===== src/rtl/keypad_pkg.sv =====
// Shared types and key map for the PmodKYPD keypad scanner.
package keypad_pkg;

  typedef enum logic [1:0] {
    FR_NONE  = 2'd0,
    FR_ONE   = 2'd1,
    FR_MULTI = 2'd2
  } frame_res_e;

  typedef logic [1:0] row_idx_t;
  typedef logic [1:0] col_idx_t;

  // Indexed by {row, col}; row 0 is the top row of the keypad.
  localparam logic [3:0] KEY_MAP [16] = '{
    4'h1, 4'h2, 4'h3, 4'hA,
    4'h4, 4'h5, 4'h6, 4'hB,
    4'h7, 4'h8, 4'h9, 4'hC,
    4'h0, 4'hF, 4'hE, 4'hD
  };

  function automatic logic [3:0] key_map(input row_idx_t r, input col_idx_t c);
    return KEY_MAP[{r, c}];
  endfunction

endpackage


===== src/rtl/keypad_debounce.sv =====
// Frame-level debouncer: a new frame result must repeat DEBOUNCE_FRAMES times
// before it replaces the stable state; reports each accepted change.
module keypad_debounce
  import keypad_pkg::*;
#(
  parameter int unsigned DEBOUNCE_FRAMES = 4
) (
  input  logic       clk,
  input  logic       rst,
  input  logic       i_frame_done,
  input  frame_res_e i_res,
  input  logic [3:0] i_code,
  output frame_res_e o_stable_res,
  output logic [3:0] o_stable_code,
  output logic       o_change,
  output logic       o_press
);

  localparam int unsigned CW = $clog2(DEBOUNCE_FRAMES + 1);

  frame_res_e    r_stable_res, r_cand_res;
  logic [3:0]    r_stable_code, r_cand_code;
  logic [CW-1:0] r_cnt;
  logic          r_change, r_press;

  frame_res_e    w_stable_res, w_cand_res;
  logic [3:0]    w_stable_code, w_cand_code, w_code_eff;
  logic [CW-1:0] w_cnt;
  logic          w_change, w_press;

  always_comb begin
    w_stable_res  = r_stable_res;
    w_stable_code = r_stable_code;
    w_cand_res    = r_cand_res;
    w_cand_code   = r_cand_code;
    w_cnt         = r_cnt;
    w_change      = 1'b0;
    w_press       = 1'b0;
    // Code is only meaningful for ONE; forcing it to zero otherwise keeps
    // NONE/MULTI comparisons independent of stale codes.
    w_code_eff    = (i_res == FR_ONE) ? i_code : '0;
    if (i_frame_done) begin
      if (i_res == r_stable_res && w_code_eff == r_stable_code) begin
        w_cnt = '0;
      end else begin
        if (i_res == r_cand_res && w_code_eff == r_cand_code) begin
          w_cnt = r_cnt + CW'(1);
        end else begin
          w_cand_res  = i_res;
          w_cand_code = w_code_eff;
          w_cnt       = CW'(1);
        end
        if (w_cnt == CW'(DEBOUNCE_FRAMES)) begin
          w_stable_res  = w_cand_res;
          w_stable_code = w_cand_code;
          w_cnt         = '0;
          w_change      = 1'b1;
          w_press       = (r_stable_res == FR_NONE) && (w_cand_res == FR_ONE);
        end
      end
    end
  end

  always_ff @(posedge clk) begin
    if (rst) begin
      r_stable_res  <= FR_NONE;
      r_stable_code <= '0;
      r_cand_res    <= FR_NONE;
      r_cand_code   <= '0;
      r_cnt         <= '0;
      r_change      <= 1'b0;
      r_press       <= 1'b0;
    end else begin
      r_stable_res  <= w_stable_res;
      r_stable_code <= w_stable_code;
      r_cand_res    <= w_cand_res;
      r_cand_code   <= w_cand_code;
      r_cnt         <= w_cnt;
      r_change      <= w_change;
      r_press       <= w_press;
    end
  end

  assign o_stable_res  = r_stable_res;
  assign o_stable_code = r_stable_code;
  assign o_change      = r_change;
  assign o_press       = r_press;

endmodule


===== src/rtl/keypad_scanner.sv =====
// 4x4 matrix keypad scanner: column sequencing, row synchronization, frame
// classification, and a single-cycle strobe per debounced key press.
module keypad_scanner
  import keypad_pkg::*;
#(
  parameter int unsigned SCAN_TICKS      = 100_000,
  parameter int unsigned DEBOUNCE_FRAMES = 4
) (
  input  logic       clk,
  input  logic       rst,
  input  logic [3:0] row,
  output logic [3:0] col,
  output logic [3:0] key_code,
  output logic       key_valid,
  output logic       key_held
);

  localparam int unsigned   TW        = $clog2(SCAN_TICKS);
  localparam logic [TW-1:0] TICK_LAST = TW'(SCAN_TICKS - 1);

  logic [3:0]    r_row_meta, r_row_sync;
  logic [TW-1:0] r_tick;
  col_idx_t      r_col_idx;
  logic [1:0]    r_hits;
  logic [3:0]    r_code;
  logic          r_frame_done;
  frame_res_e    r_frame_res;
  logic [3:0]    r_frame_code;
  logic [3:0]    r_key_code;
  logic          r_key_valid, r_key_held;

  logic          w_sample;
  logic [2:0]    w_col_hits, w_total;
  logic [1:0]    w_hits_sat;
  logic [3:0]    w_col_code, w_code_next;
  frame_res_e    w_frame_res;
  frame_res_e    w_stable_res;
  logic [3:0]    w_stable_code;
  logic          w_change, w_press;

  assign w_sample = (r_tick == TICK_LAST);

  // Hit count saturates at 2: the frame only needs to tell none/one/many.
  always_comb begin
    w_col_hits = '0;
    w_col_code = '0;
    for (int unsigned r = 0; r < 4; r++) begin
      if (!r_row_sync[r]) begin
        w_col_hits = w_col_hits + 3'd1;
        w_col_code = key_map(row_idx_t'(r), r_col_idx);
      end
    end
    w_total     = {1'b0, r_hits} + w_col_hits;
    w_hits_sat  = (w_total >= 3'd2) ? 2'd2 : w_total[1:0];
    w_code_next = (w_col_hits != '0) ? w_col_code : r_code;
    unique case (w_hits_sat)
      2'd0:    w_frame_res = FR_NONE;
      2'd1:    w_frame_res = FR_ONE;
      default: w_frame_res = FR_MULTI;
    endcase
  end

  always_ff @(posedge clk) begin
    if (rst) begin
      r_row_meta   <= '1;
      r_row_sync   <= '1;
      r_tick       <= '0;
      r_col_idx    <= '0;
      r_hits       <= '0;
      r_code       <= '0;
      r_frame_done <= 1'b0;
      r_frame_res  <= FR_NONE;
      r_frame_code <= '0;
    end else begin
      r_row_meta   <= row;
      r_row_sync   <= r_row_meta;
      r_frame_done <= 1'b0;
      if (w_sample) begin
        r_tick    <= '0;
        r_col_idx <= r_col_idx + 2'd1;
        if (r_col_idx == 2'd3) begin
          r_frame_done <= 1'b1;
          r_frame_res  <= w_frame_res;
          r_frame_code <= w_code_next;
          r_hits       <= '0;
          r_code       <= '0;
        end else begin
          r_hits <= w_hits_sat;
          r_code <= w_code_next;
        end
      end else begin
        r_tick <= r_tick + TW'(1);
      end
    end
  end

  keypad_debounce #(
    .DEBOUNCE_FRAMES(DEBOUNCE_FRAMES)
  ) u_debounce (
    .clk          (clk),
    .rst          (rst),
    .i_frame_done (r_frame_done),
    .i_res        (r_frame_res),
    .i_code       (r_frame_code),
    .o_stable_res (w_stable_res),
    .o_stable_code(w_stable_code),
    .o_change     (w_change),
    .o_press      (w_press)
  );

  // Held only survives while stable stays the same ONE(k) it was set by.
  always_ff @(posedge clk) begin
    if (rst) begin
      r_key_code  <= '0;
      r_key_valid <= 1'b0;
      r_key_held  <= 1'b0;
    end else begin
      r_key_valid <= w_press;
      if (w_press) r_key_code <= w_stable_code;
      r_key_held  <= w_press | (r_key_held & ~w_change & (w_stable_res == FR_ONE));
    end
  end

  assign col       = ~(4'b0001 << r_col_idx);
  assign key_code  = r_key_code;
  assign key_valid = r_key_valid;
  assign key_held  = r_key_held;

endmodule


===== config.mk =====
export PLATFORM = ihp-sg13g2
export DESIGN_NAME = keypad_scanner
export DESIGN_NICKNAME = d
export VERILOG_FILES = /design/src/rtl/keypad_pkg.sv /design/src/rtl/keypad_debounce.sv /design/src/rtl/keypad_scanner.sv
export SDC_FILE = /design/constraint.sdc
export NUM_CORES = 1
export LEC_CHECK = 0
export BUFFER_PORTS_ARGS = -buffer_cell sg13g2_buf_4
export CAP_MARGIN = 40
export CORE_MARGIN = 30
export CORE_UTILIZATION = 33
export DETAILED_ROUTE_END_ITERATION = 8
export GPL_TIMING_DRIVEN = 0
export PLACE_DENSITY = 0.59
export SLEW_MARGIN = 20
export SYNTH_ARGS = -nofsm -noshare
export SYNTH_HDL_FRONTEND = slang
export SYNTH_SLANG_ARGS = --single-unit

===== constraint.sdc =====
create_clock -name clk -period 1.6 [get_ports clk]
set_input_delay 0.48 -clock clk [delete_from_list [all_inputs] [get_ports clk]]
set_output_delay 0.48 -clock clk [all_outputs]
set_load 0.02 [all_outputs]

===== ihp-sg13g2_excerpts/config.mk =====
# From ihp-sg13g2/config.mk (excerpt)
# A value set with ?= is a default, which the design's own settings replace.
export DONT_USE_CELLS += \
sg13g2_lgcp_1 \
sg13g2_sighold \
sg13g2_slgcp_1 \
sg13g2_dfrbp_2
export IO_PLACER_V ?= Metal2
export IO_PLACER_H ?= Metal3
export MIN_ROUTING_LAYER    ?= Metal2
export MAX_ROUTING_LAYER    ?= Metal5

===== ihp-sg13g2_excerpts/tech.lef =====
# From ihp-sg13g2/lef/sg13g2_tech.lef (excerpt)
LAYER Metal2
  TYPE ROUTING ;
  DIRECTION VERTICAL ;
  PITCH 0.48 ;
  WIDTH 0.20 ;
END Metal2
LAYER Metal3
  TYPE ROUTING ;
  DIRECTION HORIZONTAL ;
  PITCH 0.42 ;
  WIDTH 0.20 ;
END Metal3
LAYER Metal4
  TYPE ROUTING ;
  DIRECTION VERTICAL ;
  PITCH 0.48 ;
  WIDTH 0.20 ;
END Metal4
LAYER Metal5
  TYPE ROUTING ;
  DIRECTION HORIZONTAL ;
  PITCH 0.42 ;
  WIDTH 0.20 ;
END Metal5
# From ihp-sg13g2/lef/sg13g2_stdcell.lef (excerpt)
SITE CoreSite
  CLASS CORE ;
  SIZE 0.48 BY 3.78 ;
END CoreSite

===== ihp-sg13g2_excerpts/setRC.tcl =====
# From ihp-sg13g2/setRC.tcl (excerpt)
# Resistance in kohm and capacitance in pF, per um of wire. Final timing uses extracted values instead.
set_layer_rc -layer Metal2 -resistance 2.53519E-03 -capacitance 1.69121E-04
set_layer_rc -layer Metal3 -resistance 1.54329E-03 -capacitance 1.82832E-04
set_layer_rc -layer Metal4 -resistance 6.31424E-04 -capacitance 1.66454E-04
set_layer_rc -layer Metal5 -resistance 6.84051E-04 -capacitance 8.57431E-05
set_wire_rc -signal -resistance 2.07259E-03 -capacitance 1.73072E-04
set_wire_rc -clock -resistance 2.48603E-03 -capacitance 1.44812E-04

===== ihp-sg13g2_excerpts/cells.lib =====
/* Parts of the Liberty data used for synthesis and timing (excerpt, values as in the source).
   Cells: for some kinds of gate, the type with the most instances after synthesis of the first run.
   It also covers part of the worst setup path after layout of the first run. Some of that path's
   arcs have their delay table, with only the index points near the path's slews and loads. Of an
   arc's conditions, only those that set its delay on the path are kept. Everything else is left
   out. */
/* ihp-sg13g2/lib/sg13g2_stdcell_typ_1p20V_25C.lib */
library (sg13g2_stdcell_typ_1p20V_25C) {
  delay_model : table_lookup;
  capacitive_load_unit (1,pf);
  leakage_power_unit : "1pW";
  time_unit : "1ns";
  voltage_unit : "1V";
  input_threshold_pct_fall : 50;
  input_threshold_pct_rise : 50;
  nom_temperature : 25;
  nom_voltage : 1.2;
  output_threshold_pct_fall : 50;
  output_threshold_pct_rise : 50;
  slew_lower_threshold_pct_fall : 20;
  slew_lower_threshold_pct_rise : 20;
  slew_upper_threshold_pct_fall : 80;
  slew_upper_threshold_pct_rise : 80;
  operating_conditions (sg13g2_stdcell_typ_1p20V_25C) {
    process : 1;
    temperature : 25;
    voltage : 1.2;
  }
  lu_table_template (TIMING_DELAY_7x7ds1) {
    variable_1 : input_net_transition;
    variable_2 : total_output_net_capacitance;
  }
  cell (sg13g2_a21oi_1) {
    area : 9.072;
    cell_leakage_power : 114.477;
    pin (Y) {
      direction : "output";
      function : "!((A1*A2)+B1)";
      max_capacitance : 0.3;
    }
    pin (A1) {
      direction : "input";
      capacitance : 0.00301392;
      rise_capacitance : 0.00298592;
      fall_capacitance : 0.00304192;
    }
    pin (A2) {
      direction : "input";
      capacitance : 0.00304949;
      rise_capacitance : 0.00309582;
      fall_capacitance : 0.00300316;
    }
    pin (B1) {
      direction : "input";
      capacitance : 0.00287829;
      rise_capacitance : 0.0029488;
      fall_capacitance : 0.00280779;
    }
  }
  cell (sg13g2_a221oi_1) {
    area : 14.5152;
    pin (Y) {
      direction : "output";
      function : "!((A1*A2)+(B1*B2)+C1)";
      max_capacitance : 0.3;
      timing () {
        related_pin : "C1";
        timing_sense : negative_unate;
        timing_type : combinational;
        when : "(!A1 * !A2 * B1 * !B2)";
        cell_rise (TIMING_DELAY_7x7ds1) {
          index_1 ("0.0186, 0.0966");
          index_2 ("0.001, 0.0234");
          values ( \
            "0.0608354, 0.227885", \
            "0.0892334, 0.26018" \
          );
        }
      }
    }
    pin (A1) {
      direction : "input";
      capacitance : 0.00296655;
      rise_capacitance : 0.00294125;
      fall_capacitance : 0.00299185;
    }
    pin (A2) {
      direction : "input";
      capacitance : 0.00300247;
      rise_capacitance : 0.00305076;
      fall_capacitance : 0.00295419;
    }
    pin (B1) {
      direction : "input";
      capacitance : 0.00292453;
      rise_capacitance : 0.00291621;
      fall_capacitance : 0.00293285;
    }
    pin (B2) {
      direction : "input";
      capacitance : 0.00302059;
      rise_capacitance : 0.00308525;
      fall_capacitance : 0.00295594;
    }
    pin (C1) {
      direction : "input";
      capacitance : 0.0028559;
      rise_capacitance : 0.00293337;
      fall_capacitance : 0.00277843;
    }
  }
  cell (sg13g2_buf_1) {
    area : 7.2576;
    pin (X) {
      direction : "output";
      function : "A";
      max_capacitance : 0.3;
      timing () {
        related_pin : "A";
        timing_sense : positive_unate;
        timing_type : combinational;
        cell_rise (TIMING_DELAY_7x7ds1) {
          index_1 ("0.0186, 0.0966, 0.174");
          index_2 ("0.0234, 0.039, 0.0648, 0.108");
          values ( \
            "0.115315, 0.158891, 0.230819, 0.350969", \
            "0.149228, 0.192875, 0.26469, 0.385024", \
            "0.170779, 0.214343, 0.286279, 0.406452" \
          );
        }
      }
    }
    pin (A) {
      direction : "input";
      capacitance : 0.00226339;
      rise_capacitance : 0.00229273;
      fall_capacitance : 0.00223405;
    }
  }
  cell (sg13g2_dfrbpq_1) {
    area : 48.9888;
    cell_leakage_power : 510.516;
    pin (Q) {
      direction : "output";
      function : "IQ";
      max_capacitance : 0.3;
      timing () {
        related_pin : "CLK";
        timing_sense : non_unate;
        timing_type : rising_edge;
        cell_rise (TIMING_DELAY_7x7ds1) {
          index_1 ("0.0186, 0.0966");
          index_2 ("0.001, 0.0234");
          values ( \
            "0.156312, 0.221556", \
            "0.193883, 0.259702" \
          );
        }
      }
    }
    pin (CLK) {
      direction : "input";
      capacitance : 0.00276968;
      rise_capacitance : 0.00296935;
      fall_capacitance : 0.00253673;
    }
    pin (D) {
      direction : "input";
      capacitance : 0.00141962;
      rise_capacitance : 0.00140953;
      fall_capacitance : 0.00142972;
    }
    pin (RESET_B) {
      direction : "input";
      capacitance : 0.00508666;
      rise_capacitance : 0.00509659;
      fall_capacitance : 0.00507838;
    }
    ff (IQ,IQN) {
      clear : "RESET_B'";
      clocked_on : "CLK";
      next_state : "D";
    }
  }
  cell (sg13g2_inv_1) {
    area : 5.4432;
    cell_leakage_power : 63.0032;
    pin (Y) {
      direction : "output";
      function : "!(A)";
      max_capacitance : 0.3;
    }
    pin (A) {
      direction : "input";
      capacitance : 0.00286745;
      rise_capacitance : 0.0029192;
      fall_capacitance : 0.00281571;
    }
  }
  cell (sg13g2_mux2_1) {
    area : 18.144;
    pin (X) {
      direction : "output";
      function : "(!S*A0)+(S*A1)";
      max_capacitance : 0.3;
      timing () {
        related_pin : "S";
        timing_sense : negative_unate;
        timing_type : combinational;
        when : "(A0 * !A1)";
        cell_rise (TIMING_DELAY_7x7ds1) {
          index_1 ("0.0186, 0.0966");
          index_2 ("0.001, 0.0234");
          values ( \
            "0.115562, 0.184804", \
            "0.148863, 0.218209" \
          );
        }
      }
    }
    pin (A0) {
      direction : "input";
      capacitance : 0.00278055;
      rise_capacitance : 0.00282301;
      fall_capacitance : 0.00273808;
    }
    pin (A1) {
      direction : "input";
      capacitance : 0.00288461;
      rise_capacitance : 0.0029269;
      fall_capacitance : 0.00284232;
    }
    pin (S) {
      direction : "input";
      capacitance : 0.00505031;
      rise_capacitance : 0.00509659;
      fall_capacitance : 0.00500403;
    }
  }
  cell (sg13g2_nand2_1) {
    area : 7.2576;
    cell_leakage_power : 81.2456;
    pin (Y) {
      direction : "output";
      function : "!(A*B)";
      max_capacitance : 0.3;
    }
    pin (A) {
      direction : "input";
      capacitance : 0.00288593;
      rise_capacitance : 0.00292764;
      fall_capacitance : 0.00284422;
    }
    pin (B) {
      direction : "input";
      capacitance : 0.00297812;
      rise_capacitance : 0.00309603;
      fall_capacitance : 0.0028602;
    }
  }
  cell (sg13g2_nand2b_2) {
    area : 14.5152;
    pin (Y) {
      direction : "output";
      function : "!(!A_N*B)";
      max_capacitance : 0.6;
      timing () {
        related_pin : "B";
        timing_sense : negative_unate;
        timing_type : combinational;
        cell_fall (TIMING_DELAY_7x7ds1) {
          index_1 ("0.174, 0.3294");
          index_2 ("0.001, 0.0468");
          values ( \
            "0.0602434, 0.206255", \
            "0.0761152, 0.262702" \
          );
        }
      }
    }
    pin (A_N) {
      direction : "input";
      capacitance : 0.00219968;
      rise_capacitance : 0.00223209;
      fall_capacitance : 0.00216728;
    }
    pin (B) {
      direction : "input";
      capacitance : 0.00561566;
      rise_capacitance : 0.00570838;
      fall_capacitance : 0.00552294;
    }
  }
  cell (sg13g2_nand3_1) {
    area : 9.072;
    pin (Y) {
      direction : "output";
      function : "!(A*B*C)";
      max_capacitance : 0.3;
      timing () {
        related_pin : "B";
        timing_sense : negative_unate;
        timing_type : combinational;
        cell_fall (TIMING_DELAY_7x7ds1) {
          index_1 ("0.174, 0.3294");
          index_2 ("0.001, 0.0234, 0.039");
          values ( \
            "0.0964369, 0.254611, 0.349713", \
            "0.119542, 0.308527, 0.411013" \
          );
        }
      }
    }
    pin (A) {
      direction : "input";
      capacitance : 0.00287977;
      rise_capacitance : 0.00291574;
      fall_capacitance : 0.0028438;
    }
    pin (B) {
      direction : "input";
      capacitance : 0.00300949;
      rise_capacitance : 0.00311491;
      fall_capacitance : 0.00290407;
    }
    pin (C) {
      direction : "input";
      capacitance : 0.00297917;
      rise_capacitance : 0.00310025;
      fall_capacitance : 0.00285809;
    }
  }
  cell (sg13g2_nor2_1) {
    area : 7.2576;
    cell_leakage_power : 82.9235;
    pin (Y) {
      direction : "output";
      function : "!(A+B)";
      max_capacitance : 0.3;
    }
    pin (A) {
      direction : "input";
      capacitance : 0.00304068;
      rise_capacitance : 0.00301218;
      fall_capacitance : 0.00306918;
    }
    pin (B) {
      direction : "input";
      capacitance : 0.00291906;
      rise_capacitance : 0.00299277;
      fall_capacitance : 0.00284534;
    }
  }
  cell (sg13g2_nor3_1) {
    area : 9.072;
    pin (Y) {
      direction : "output";
      function : "!(A+B+C)";
      max_capacitance : 0.3;
      timing () {
        related_pin : "B";
        timing_sense : negative_unate;
        timing_type : combinational;
        cell_fall (TIMING_DELAY_7x7ds1) {
          index_1 ("0.0966, 0.174");
          index_2 ("0.001, 0.0234");
          values ( \
            "0.0555303, 0.123415", \
            "0.071386, 0.158705" \
          );
        }
      }
    }
    pin (A) {
      direction : "input";
      capacitance : 0.00301098;
      rise_capacitance : 0.00297013;
      fall_capacitance : 0.00305182;
    }
    pin (B) {
      direction : "input";
      capacitance : 0.00302226;
      rise_capacitance : 0.00301265;
      fall_capacitance : 0.00303188;
    }
    pin (C) {
      direction : "input";
      capacitance : 0.00289876;
      rise_capacitance : 0.00297618;
      fall_capacitance : 0.00282134;
    }
  }
}

Word-level counts from Yosys, hierarchy flattened
Memory sizes are Yosys's and may differ from the RTL's.
Index checks and enable logic that the tools add are counted.

word-level totals
  flip-flop bits (word level) = 63
  bits in latches = 0
  bits in writable memories = 0
  bits in read-only memories = 256
  input port bits = 6
  output and inout bits = 10
  memories = 4

memory list
  name             depth  width  read ports  clocked after memory_dff  write ports  line              source
  (no name shown)  16     4      1           0                         0            keypad_pkg.sv:22  return KEY_MAP[{r, c}];
  (no name shown)  16     4      1           0                         0            keypad_pkg.sv:22
  (no name shown)  16     4      1           0                         0            keypad_pkg.sv:22
  (no name shown)  16     4      1           0                         0            keypad_pkg.sv:22

operators by class
  $add $sub $neg = 7
  multipliers = 0
  div/mod/pow operators = 0
  order comparisons = 5
  equal/unequal tests = 11
  shift-type cells = 1
  multiplexer cells = 33
  bitwise operators = 13
  reduce and logical (&&, ||, !) cells = 13

operators with widths
  kind                                                                                  number
  4-bit 2-to-1 mux                                                                      16
  3-bit 2-to-1 mux                                                                      8
  5-bit greater-or-equal comparator (second input constant)                             4
  17-bit by 1-bit adder with 17-bit output (second input constant)                      1
  17-bit == test (second input constant)                                                1
  3-bit by 1-bit adder with 3-bit output (second input constant)                        4
  2-bit 2-to-1 mux                                                                      5
  4-bit NOT with 5-bit output                                                           2
  2-bit by 1-bit == test with 1-bit output (second input constant)                      4
  4-bit == test                                                                         2
  1-bit NOT                                                                             5
  2-bit NOT with 5-bit output                                                           1
  3-bit NOT with 5-bit output                                                           1
  2-bit == test                                                                         2
  2-bit zero test                                                                       2
  4-bit NOT                                                                             1
  2-bit one-hot mux with 2 select lines                                                 1
  2-bit AND reduction                                                                   2
  2-bit OR reduction                                                                    2
  4-bit OR reduction                                                                    1
  1-bit by 2-bit left shift with 4-bit output (first input constant)                    1
  2-bit by 3-bit adder with 3-bit output                                                1
  3-bit == test (second input constant)                                                 1
  3-bit by 2-bit greater-or-equal comparator with 1-bit output (second input constant)  1
  9 further kinds                                                                       14

Depth between registers and ports, before layout
Gate-level depths: netlist of the first run.

  depth after elaboration = 12
  depth in mapped cells = 8

Cells and area by module
A second synthesis of the first run with hierarchy kept.

second synthesis, totals
  cells, all modules = 380
  area, all modules = 6156.1 um^2

modules (own cells, without submodules)
  module           times used  cells each  area each (um^2)  seq. area each (um^2)
  keypad_scanner   1           248         4160.3            2253.5
  keypad_debounce  1           132         1995.8            832.8

Worst setup path after synthesis of the first run
Ideal clock, no wire load.

  path kind = reg-to-reg
  start = register r_frame_code[2]
  end = register u_debounce.r_stable_code[0] (netlist: u_debounce.o_stable_code[0])
  arrival = 1130 ps
  path slack = 352 ps
  cell stages (with the launch flop) = 8
  buffers on the path = 1
  cell sequence = dfrbpq_1 -> xnor2_1 -> and3_1 -> o21ai_1 -> a221oi_1 -> nand3_1 -> buf_4 -> mux2_1

on the way
  word-level cells in the longest chain between the ends = 8
  elaborated cells on any way between the ends = 12

RTL lines
  item                                  line                   source
  from (decl)                           keypad_scanner.sv:28   logic [3:0] r_frame_code;
  from (signal assigned)                keypad_scanner.sv:84   r_frame_code <= w_code_next;
  4-bit 2-to-1 mux (*)                  keypad_debounce.sv:41  w_code_eff = (i_res == FR_ONE) ? i_code : '0;
  4-bit == test                         keypad_debounce.sv:46  if (i_res == r_cand_res && w_code_eff == r_cand_code) begin
  1-bit logical AND                     keypad_debounce.sv:46
  3-bit 2-to-1 mux                      keypad_debounce.sv:46
  3-bit 2-to-1 mux                      keypad_debounce.sv:43  if (i_res == r_stable_res && w_code_eff == r_stable_code) begin
  3-bit 2-to-1 mux                      keypad_debounce.sv:42  if (i_frame_done) begin
  3-bit == test                         keypad_debounce.sv:53  if (w_cnt == CW'(DEBOUNCE_FRAMES)) begin
  3-bit AND reduction (no source line)  n/a
  to (signal assigned)                  keypad_debounce.sv:75  r_stable_code <= w_stable_code;
  to (decl)                             keypad_debounce.sv:22  logic [3:0] r_stable_code, r_cand_code;

Every way passes the cells marked *; elsewhere a longest branch is shown, timed or not. The select of a mux whose other input is x is not followed.
A chain may end at the register's enable or synchronous reset.

Worst setup path in the final report of the first run
  start = register r_frame_res[0]
  end = register u_debounce.r_stable_res[0] (netlist: u_debounce.o_stable_res[0])

on the way
  word-level cells in the longest chain between the ends = 9
  elaborated cells on any way between the ends = 17

RTL lines
  item                                      line                   source
  from (decl)                               keypad_scanner.sv:27   frame_res_e r_frame_res;
  from (signal assigned)                    keypad_scanner.sv:83   r_frame_res <= w_frame_res;
  2-bit by 1-bit == test with 1-bit output  keypad_debounce.sv:41
  4-bit 2-to-1 mux                          keypad_debounce.sv:41
  4-bit == test                             keypad_debounce.sv:46
  1-bit logical AND                         keypad_debounce.sv:46
  3-bit 2-to-1 mux                          keypad_debounce.sv:46
  3-bit 2-to-1 mux                          keypad_debounce.sv:43
  3-bit 2-to-1 mux                          keypad_debounce.sv:42
  3-bit == test                             keypad_debounce.sv:53
  3-bit AND reduction (no source line)      n/a
  to (signal assigned)                      keypad_debounce.sv:74  r_stable_res <= w_stable_res;
  to (decl)                                 keypad_debounce.sv:21  frame_res_e r_stable_res, r_cand_res;

Several ways; a longest one is shown, not always the timed one. The select of a mux whose other input is x is not followed.

Cells and area after synthesis of the first run, for the excerpt's cell types
cells by type
  library cell                   number  area (um^2)
  dfrbpq_1                       63      3086.3
  nor2_1                         45      326.6
  nand2_1                        44      319.3
  a21oi_1                        25      226.8
  nand3_1                        18      163.3
  inv_1                          16      87.1
  buf_1                          15      108.9
  nor3_1                         8       72.6
  mux2_1                         7       127.0
  a221oi_1                       2       29.0
  nand2b_2                       1       14.5
  types not in the excerpt (24)  128     1498.3
  total                          372     6059.7

Worst setup path after layout of the first run, arc by arc
Loads are pin plus wire capacitance. Wire resistance can move a delay away from a plain table lookup.

launch
  path kind = reg-to-reg
  clock arrival at the launching flip-flop = 0.3272 ns

arc by arc
  library cell  timing arc  transitions  wire delay to the input (ns)  slew at the input (ns)  fanout  load (pF)  arc delay (ns)  output arrival (ns)
  dfrbpq_1      CLK->Q      rise->rise   0.0000                        0.0311                  2       0.0140     0.2001          0.5273
  buf_8         A->X        rise->rise   0.0001                        0.0653                  3       0.0142     0.0837          0.6111
  buf_1         A->X        rise->rise   0.0001                        0.0227                  8       0.0471     0.1827          0.7939
  nand2b_2      B->Y        rise->fall   0.0012                        0.1967                  4       0.0179     0.1186          0.9137
  nor4_2        C->Y        fall->rise   0.0001                        0.0912                  1       0.0046     0.1352          1.0491
  nor3_1        B->Y        rise->fall   0.0000                        0.1052                  1       0.0071     0.0764          1.1256
  a221oi_1      C1->Y       fall->rise   0.0001                        0.0554                  2       0.0158     0.1860          1.3117
  nand3_1       B->Y        rise->fall   0.0004                        0.2556                  1       0.0052     0.1410          1.4530
  buf_4         A->X        fall->fall   0.0000                        0.0937                  8       0.0513     0.1334          1.5864
  mux2_1        S->X        fall->rise   0.0004                        0.0541                  1       0.0036     0.1389          1.7257

end of the path
  arrival = 1.7258 ns
  data required time = 1.8100 ns
  path slack = 0.0842 ns

==> out/qor.txt, run 1 <==
first-pass GRT wire length: 15.6 mm
unrepaired setup endpoints after global routing: false
die area: 0.0382 sq mm
worst-margin pin slew: 256 ps
routed wire length per instance: 19.9 um
DRC: 0
crit start category: flop
routed via count: 2632
Num Clock Sinks: 63
# hold bufs at CTS: 0
PD cells: 469 mW/mm^2
Area growth syn-to-layout: 20.5%
final instance area: 0.00730 sq mm
IO buf count: 15
Pleak: 689 nW
htree depth: 4
Tot GR Track Use: 3.52%
worst setup path class: reg -> reg
synthesized instance count: 372
core box area: 0.0178 sq mm
clk slew on worst S/H paths: 30 ps
Slowest cell on crit path: dfrbpq_1
CTS tree: done
Worst-Skew Late Latency: 330 ps
post-synthesis sequential area ratio: 50.9%
final core occ: 40.9%
Inserted Clock Buffers: 17
hold crit path type: reg -> reg
DR iter-0 viols: 112
max-fanout violation count: 1
Reg2Reg Setup Slack: 80 ps
clk_skew: 3.56 ps
synthesized area: 0.00606 sq mm
Nets: 495
status: complete, but fails checks
max incr delay on CP: 200 ps
critical path's top delay family: simple AND/OR/NAND/NOR gates
Buf+Inv Stages, Crit Path: 3
Area after DPL: 0.00683 sq mm
CTS root buffer: buf_4
Die H: 196 um
failing checks: max-fanout violations
Final min period: 1520 ps
vias per cell: 5.39
Top-Level Pins: 16
Worst Path Required: 1810 ps
final total negative setup slack: 0 ps
MaxCap Viol Count: 0
slew margin rel.: 89.8%
initial core utilization: 34.0%
Final Max Tran Viols: 0
post-DP HPWL: 7.29 mm
Routed Antenna Nets: 0
pin count of the biggest net entering global routing: 17
FILL cells: 1118
post-synthesis area per instance: 16.3 sq um
number of global-route vias before repair: 2591
RePlAce Congestion: 0.479
final wirelength: 9.72 mm
fraction of layout cells with a size suffix above 1: 10.5%
chip width: 196 um
Final setup violation count: 0
crit path DAT: 1730 ps
peak supply drop: 3.25 mV
YS warnings: 1
commonest cells after routing, fill and taps aside: dfrbpq_1 (63), tiehi (63), nor2_1 (44), nand2_1 (43), buf_1 (32)
crit-path max FO: 8
Synth cell types: 35
fin crit share: 94.7%
clock buffer depth: 2
Seq cells post-synth: 63
worst-path cell chain: buf_8 -> buf_1 -> nand2b_2 -> nor4_2 -> nor3_1 -> a221oi_1 -> nand3_1 -> buf_4 -> mux2_1
Hold WS: 280 ps
antenna violations before repair: 0
Row Count: 35
antenna cells: 0
CP Capture Type: flop
First-pass DRT Iterations: 4
final hold viol count: 0
fmax: 660 MHz
gr ovfl total: 0
tapcell count: 0
[worst paths after layout]
kind,startpoint,to,cells past startpoint
setup / recovery,r_frame_res[0],u_debounce.o_stable_res[0],9
hold / removal,r_row_meta[0],r_row_sync[0],1
setup reg to reg,r_frame_res[0],u_debounce.o_stable_res[0],9
hold reg to reg,r_row_meta[0],r_row_sync[0],1
[stage by stage]
step | worst slack (ps) | total power [W] | cells
2_1_floorplan | 352 | 0.00221 | 434
3_3_place_gp | 125 | 0.00224 | 449
3_5_place_dp | -89.3 | 0.00224 | 463
4_1_cts | 12.4 | 0.00347 | 483
5_1_grt | 4.62 | 0.00354 | 488
6_report | 84.2 | 0.00342 | 488
[metal layers]
layer,up-vias,wire length [um],GRT usage (%)
Metal5,-,0,0
Metal4,0,241,0
Metal3,44,4100,5.62
Metal2,1119,5380,8.80
Metal1,1469,-,-
[Yosys cell counts]
cell type / instances / share of area [%]
nand4_1: 3 / 0.54
xor2_1: 10 / 2.4
nor2b_2: 1 / 0.21
a21oi_2: 1 / 0.24
and4_1: 2 / 0.48
nand2b_1: 16 / 2.4
nor2b_1: 16 / 2.4
and2_1: 6 / 0.90
and3_1: 2 / 0.42
nor4_2: 4 / 1.4
or2_1: 12 / 1.8
o21ai_1: 12 / 1.8
nand2b_2: 1 / 0.24
buf_8: 1 / 0.39
buf_4: 1 / 0.24
or3_2: 1 / 0.24
nor2_1: 45 / 5.4
a22oi_1: 10 / 1.8
buf_1: 15 / 1.8
xnor2_1: 13 / 3.1
inv_1: 16 / 1.4
buf_16: 1 / 0.75
or3_1: 1 / 0.21
nor3_2: 1 / 0.27
tiehi: 1 / 0.12
dfrbpq_1: 63 / 51
nand2_1: 44 / 5.3
a21o_1: 4 / 0.84
mux2_1: 7 / 2.1
nand3_1: 18 / 2.7
nor3_1: 8 / 1.2
nor4_1: 4 / 0.72
a221oi_1: 2 / 0.48
nand3b_1: 5 / 1.0
a21oi_1: 25 / 3.7
[what timing repair did]
action,4_1_cts,5_1_grt
endpoints found under the setup margin,9,17
pin swaps,1,0
resized for setup,1,5
setup buffers,2,5
[report_power, final]
part	internal, W	switching (W)
Sequential	0.00213	0.00000605
Clock	0.000754	0.000446
Combinational	0.0000309	0.0000581
Total	0.00291	0.000510
[cell families after synthesis]
| family | count (synthesis) | share of synthesized area (%) |
|---|---|---|
| AO/OA/AOI/OAI | 54 | 8.89 |
| AND/OR/NAND/NOR | 190 | 27.8 |
| other | 1 | 0.120 |
| multiplexers | 7 | 2.10 |
| flip-flops | 63 | 50.9 |
| buffers and inverters | 34 | 4.61 |
| XOR/XNOR | 23 | 5.51 |
[state kept, by name, summed over array words and instances, names as in the netlist, 2 cells and up]
signal	cells
key_code	4
r_code	4
r_col_idx	2
r_frame_code	4
r_frame_res	2
r_hits	2
r_row_meta	4
r_row_sync	4
r_tick	17
u_debounce.o_stable_code	4
u_debounce.o_stable_res	2
u_debounce.r_cand_code	4
u_debounce.r_cand_res	2
u_debounce.r_cnt	3
[cell type report]
type	count	area, sq um	share of cell area [%]
clock inverters	1	5.44	0.0745
multi-input cells	274	2710	37.0
clock buffers	17	392	5.37
repair buffers	36	376	5.14
inverters	16	87.1	1.19
plain buffers	18	194	2.66
flip-flops and latches	63	3090	42.3
tie cells	63	457	6.26
Power figures use the tool's default switching activity.
==> run 2: changes to the inputs <==
--- a/config.mk
+++ b/config.mk
@@ -10,9 +10,9 @@
 export CORE_MARGIN = 30
 export CORE_UTILIZATION = 33
 export DETAILED_ROUTE_END_ITERATION = 8
-export GPL_TIMING_DRIVEN = 0
 export PLACE_DENSITY = 0.59
 export SLEW_MARGIN = 20
 export SYNTH_ARGS = -nofsm -noshare
 export SYNTH_HDL_FRONTEND = slang
 export SYNTH_SLANG_ARGS = --single-unit
+export TNS_END_PERCENT = 100
==> constraint.sdc (replaced) <==
create_clock -name clk -period 1.8 [get_ports clk]
set_input_delay 0.54 -clock clk [delete_from_list [all_inputs] [get_ports clk]]
set_output_delay 0.54 -clock clk [all_outputs]
set_load 0.02 [all_outputs]
==> out/qor.txt, run 2 (synthesis results as in run 1) <==
MaxCap Viol Count: 0 (unchanged)
hold crit path type: reg -> reg (unchanged)
RePlAce Congestion: 0.476 (was 0.479)
failing checks: max-fanout violations (unchanged)
Multi-input gate area: 0.00269 sq mm (was 0.00271 sq mm)
final total negative setup slack: 0 ps (unchanged)
clk_skew: 6.24 ps (was 3.56 ps)
# hold bufs at CTS: 0 (unchanged)
worst-path cell chain: buf_1 -> nor2_1 -> inv_1 -> buf_4 (was buf_8 -> buf_1 -> nand2b_2 -> nor4_2 -> nor3_1 -> a221oi_1 -> nand3_1 -> buf_4 -> mux2_1)
Row Count: 35 (unchanged)
first-pass GRT wire length: 15.3 mm (was 15.6 mm)
Die H: 196 um (unchanged)
Num Clock Sinks: 63 (unchanged)
post-DP HPWL: 6.87 mm (was 7.29 mm)
DR iter-0 viols: 77 (was 112)
DRT Metal2 WL: 5.13 mm (was 5.38 mm)
fraction of layout cells with a size suffix above 1: 8.72% (was 10.5%)
routed via count: 2524 (was 2632)
worst-margin pin slew: 250 ps (was 256 ps)
Slowest cell on crit path: dfrbpq_1 (unchanged)
crit-path max FO: 6 (was 8)
r2r endpoint: u_debounce.o_stable_code[0] (was u_debounce.o_stable_res[0])
crit path DAT: 1000 ps (was 1730 ps)
Inserted Clock Buffers: 17 (unchanged)
die area: 0.0382 sq mm (unchanged)
CP Capture Type: output port (was flop)
max incr delay on CP: 210 ps (was 200 ps)
R2R Path Start: r_frame_res[0] (unchanged)
Pleak: 697 nW (was 689 nW)
FF+latch area: 0.00309 sq mm (unchanged)
routed wire length per instance: 19.3 um (was 19.9 um)
commonest cells after routing, fill and taps aside: dfrbpq_1 (63), tiehi (63), nor2_1 (45), nand2_1 (44), a21oi_1 (25) (was dfrbpq_1 (63), tiehi (63), nor2_1 (44), nand2_1 (43), buf_1 (32))
core box area: 0.0178 sq mm (unchanged)
IO buf count: 15 (unchanged)
depth of the worst register-to-register path: 7 (was 9)
post-cts sizing count: 0 (was 1)
peak supply drop: 9.67 mV (was 3.25 mV)
DRC: 0 (unchanged)
initial core utilization: 34.0% (unchanged)
antenna cells: 0 (unchanged)
antenna violations before repair: 0 (unchanged)
Tot GR Track Use: 3.40% (was 3.52%)
Area growth syn-to-layout: 16.9% (was 20.5%)
unrepaired setup endpoints after global routing: false (unchanged)
fin crit share: 85.5%
Top-Level Pins: 16 (unchanged)
chip width: 196 um (unchanged)
Final setup violation count: 0 (unchanged)
final wirelength: 9.08 mm (was 9.72 mm)
hold path depth: 1 (unchanged)
Final min period: 1540 ps
fmax: 649 MHz
Largest register FFs: 17 (unchanged)
First-pass DRT Iterations: 4 (unchanged)
tapcell count: 0 (unchanged)
htree depth: 4 (unchanged)
largest register by flop count: r_tick (unchanged)
FILL cells: 1129 (was 1118)
pin count of the biggest net entering global routing: 17 (unchanged)
vias per cell: 5.37 (was 5.39)
crit start category: flop (unchanged)
Worst Path Required: 1260 ps (was 1810 ps)
Metal4 routed WL: 85 um (was 241 um)
Nets: 477 (was 495)
Worst Hold End: r_row_sync[3] (was r_row_sync[0])
Final Max Tran Viols: 0 (unchanged)
Buf+Inv Stages, Crit Path: 3 (unchanged)
Routed Antenna Nets: 0 (unchanged)
DP Worst Slack: 343 ps (was -89.3 ps)
Worst-Skew Late Latency: 330 ps (about the same)
number of global-route vias before repair: 2552 (was 2591)
final worst slack: 260 ps (was 84.2 ps)
slew margin rel.: 90.0% (was 89.8%)
PD cells: 427 mW/mm^2 (was 469 mW/mm^2)
Hold Crit Start: r_row_meta[3] (was r_row_meta[0])
Reg2Reg Setup Slack: 320 ps (was 80 ps)
status: complete, but fails checks (unchanged)
Total Power: 0.00302 W (was 0.00342 W)
worst setup path class: reg -> out (was reg -> reg)
gr ovfl total: 0 (unchanged)
Detail Route Metal3 WL: 3.84 mm (was 4.10 mm)
CTS root buffer: buf_4 (unchanged)
critical path's top delay family: buffers and inverters (was simple AND/OR/NAND/NOR gates)
max-fanout violation count: 1 (unchanged)
clock buffer depth: 2 (unchanged)
CTS tree: done (unchanged)
final hold viol count: 0 (unchanged)
clk slew on worst S/H paths: 30 ps (about the same)
Post CTS Setup Buffer Count: 0 (was 2)
[run 2: worst max-delay path by stage]
stage / start / endpoint / slack (ps) / cells past startpoint
3_3_place_gp: r_frame_res[0] / u_debounce.o_stable_code[3] / 390 / 7
3_5_place_dp: r_frame_res[0] / u_debounce.o_stable_code[0] / 340 / 7
6_report: r_col_idx[0] / col[0] / 260 / 4
4_1_cts: r_col_idx[0] / col[0] / 230 / 4
2_1_floorplan: r_frame_code[2] / u_debounce.o_stable_code[0] / 550 / 7
5_1_grt: r_col_idx[0] / col[0] / 140 / 4
[run 2: cell type report]
type	instances	area share (%)
clock inverters	1	0.0768
inverters	16	1.23
flip-flops and latches	63	43.6
clock buffers	17	5.53
multi-input cells	274	37.9
repair buffers	36	5.22
tie cells	63	6.45
[run 2: metrics by stage]
stage                     util [%]  hold WS (ps)  cell area [sq um]  cells
after CTS                     39.7           283               7090    470
after detailed placement      37.5           273               6690    452
final                         39.7           282               7090    470
after global placement        37.5           269               6690    452
after global routing          39.7           294               7090    470
after floorplan                  -           255               6510    434
[run 2: report_power, final]
group / internal (W) / total (W) / switching [W]
Sequential: 0.00189 / 0.00190 / 0.00000610
Clock: 0.000669 / 0.00105 / 0.000382
Combinational: 0.0000255 / 0.0000730 / 0.0000475
[run 2: metal layers]
metal   vias to the layer above  GRT usage [%]  share of wire, %
Metal5                        -              0              0.31
Metal4                        2              0              0.94
Metal3                       22           5.52                42
Metal2                     1073           8.38                56
Metal1                     1427              -                 -
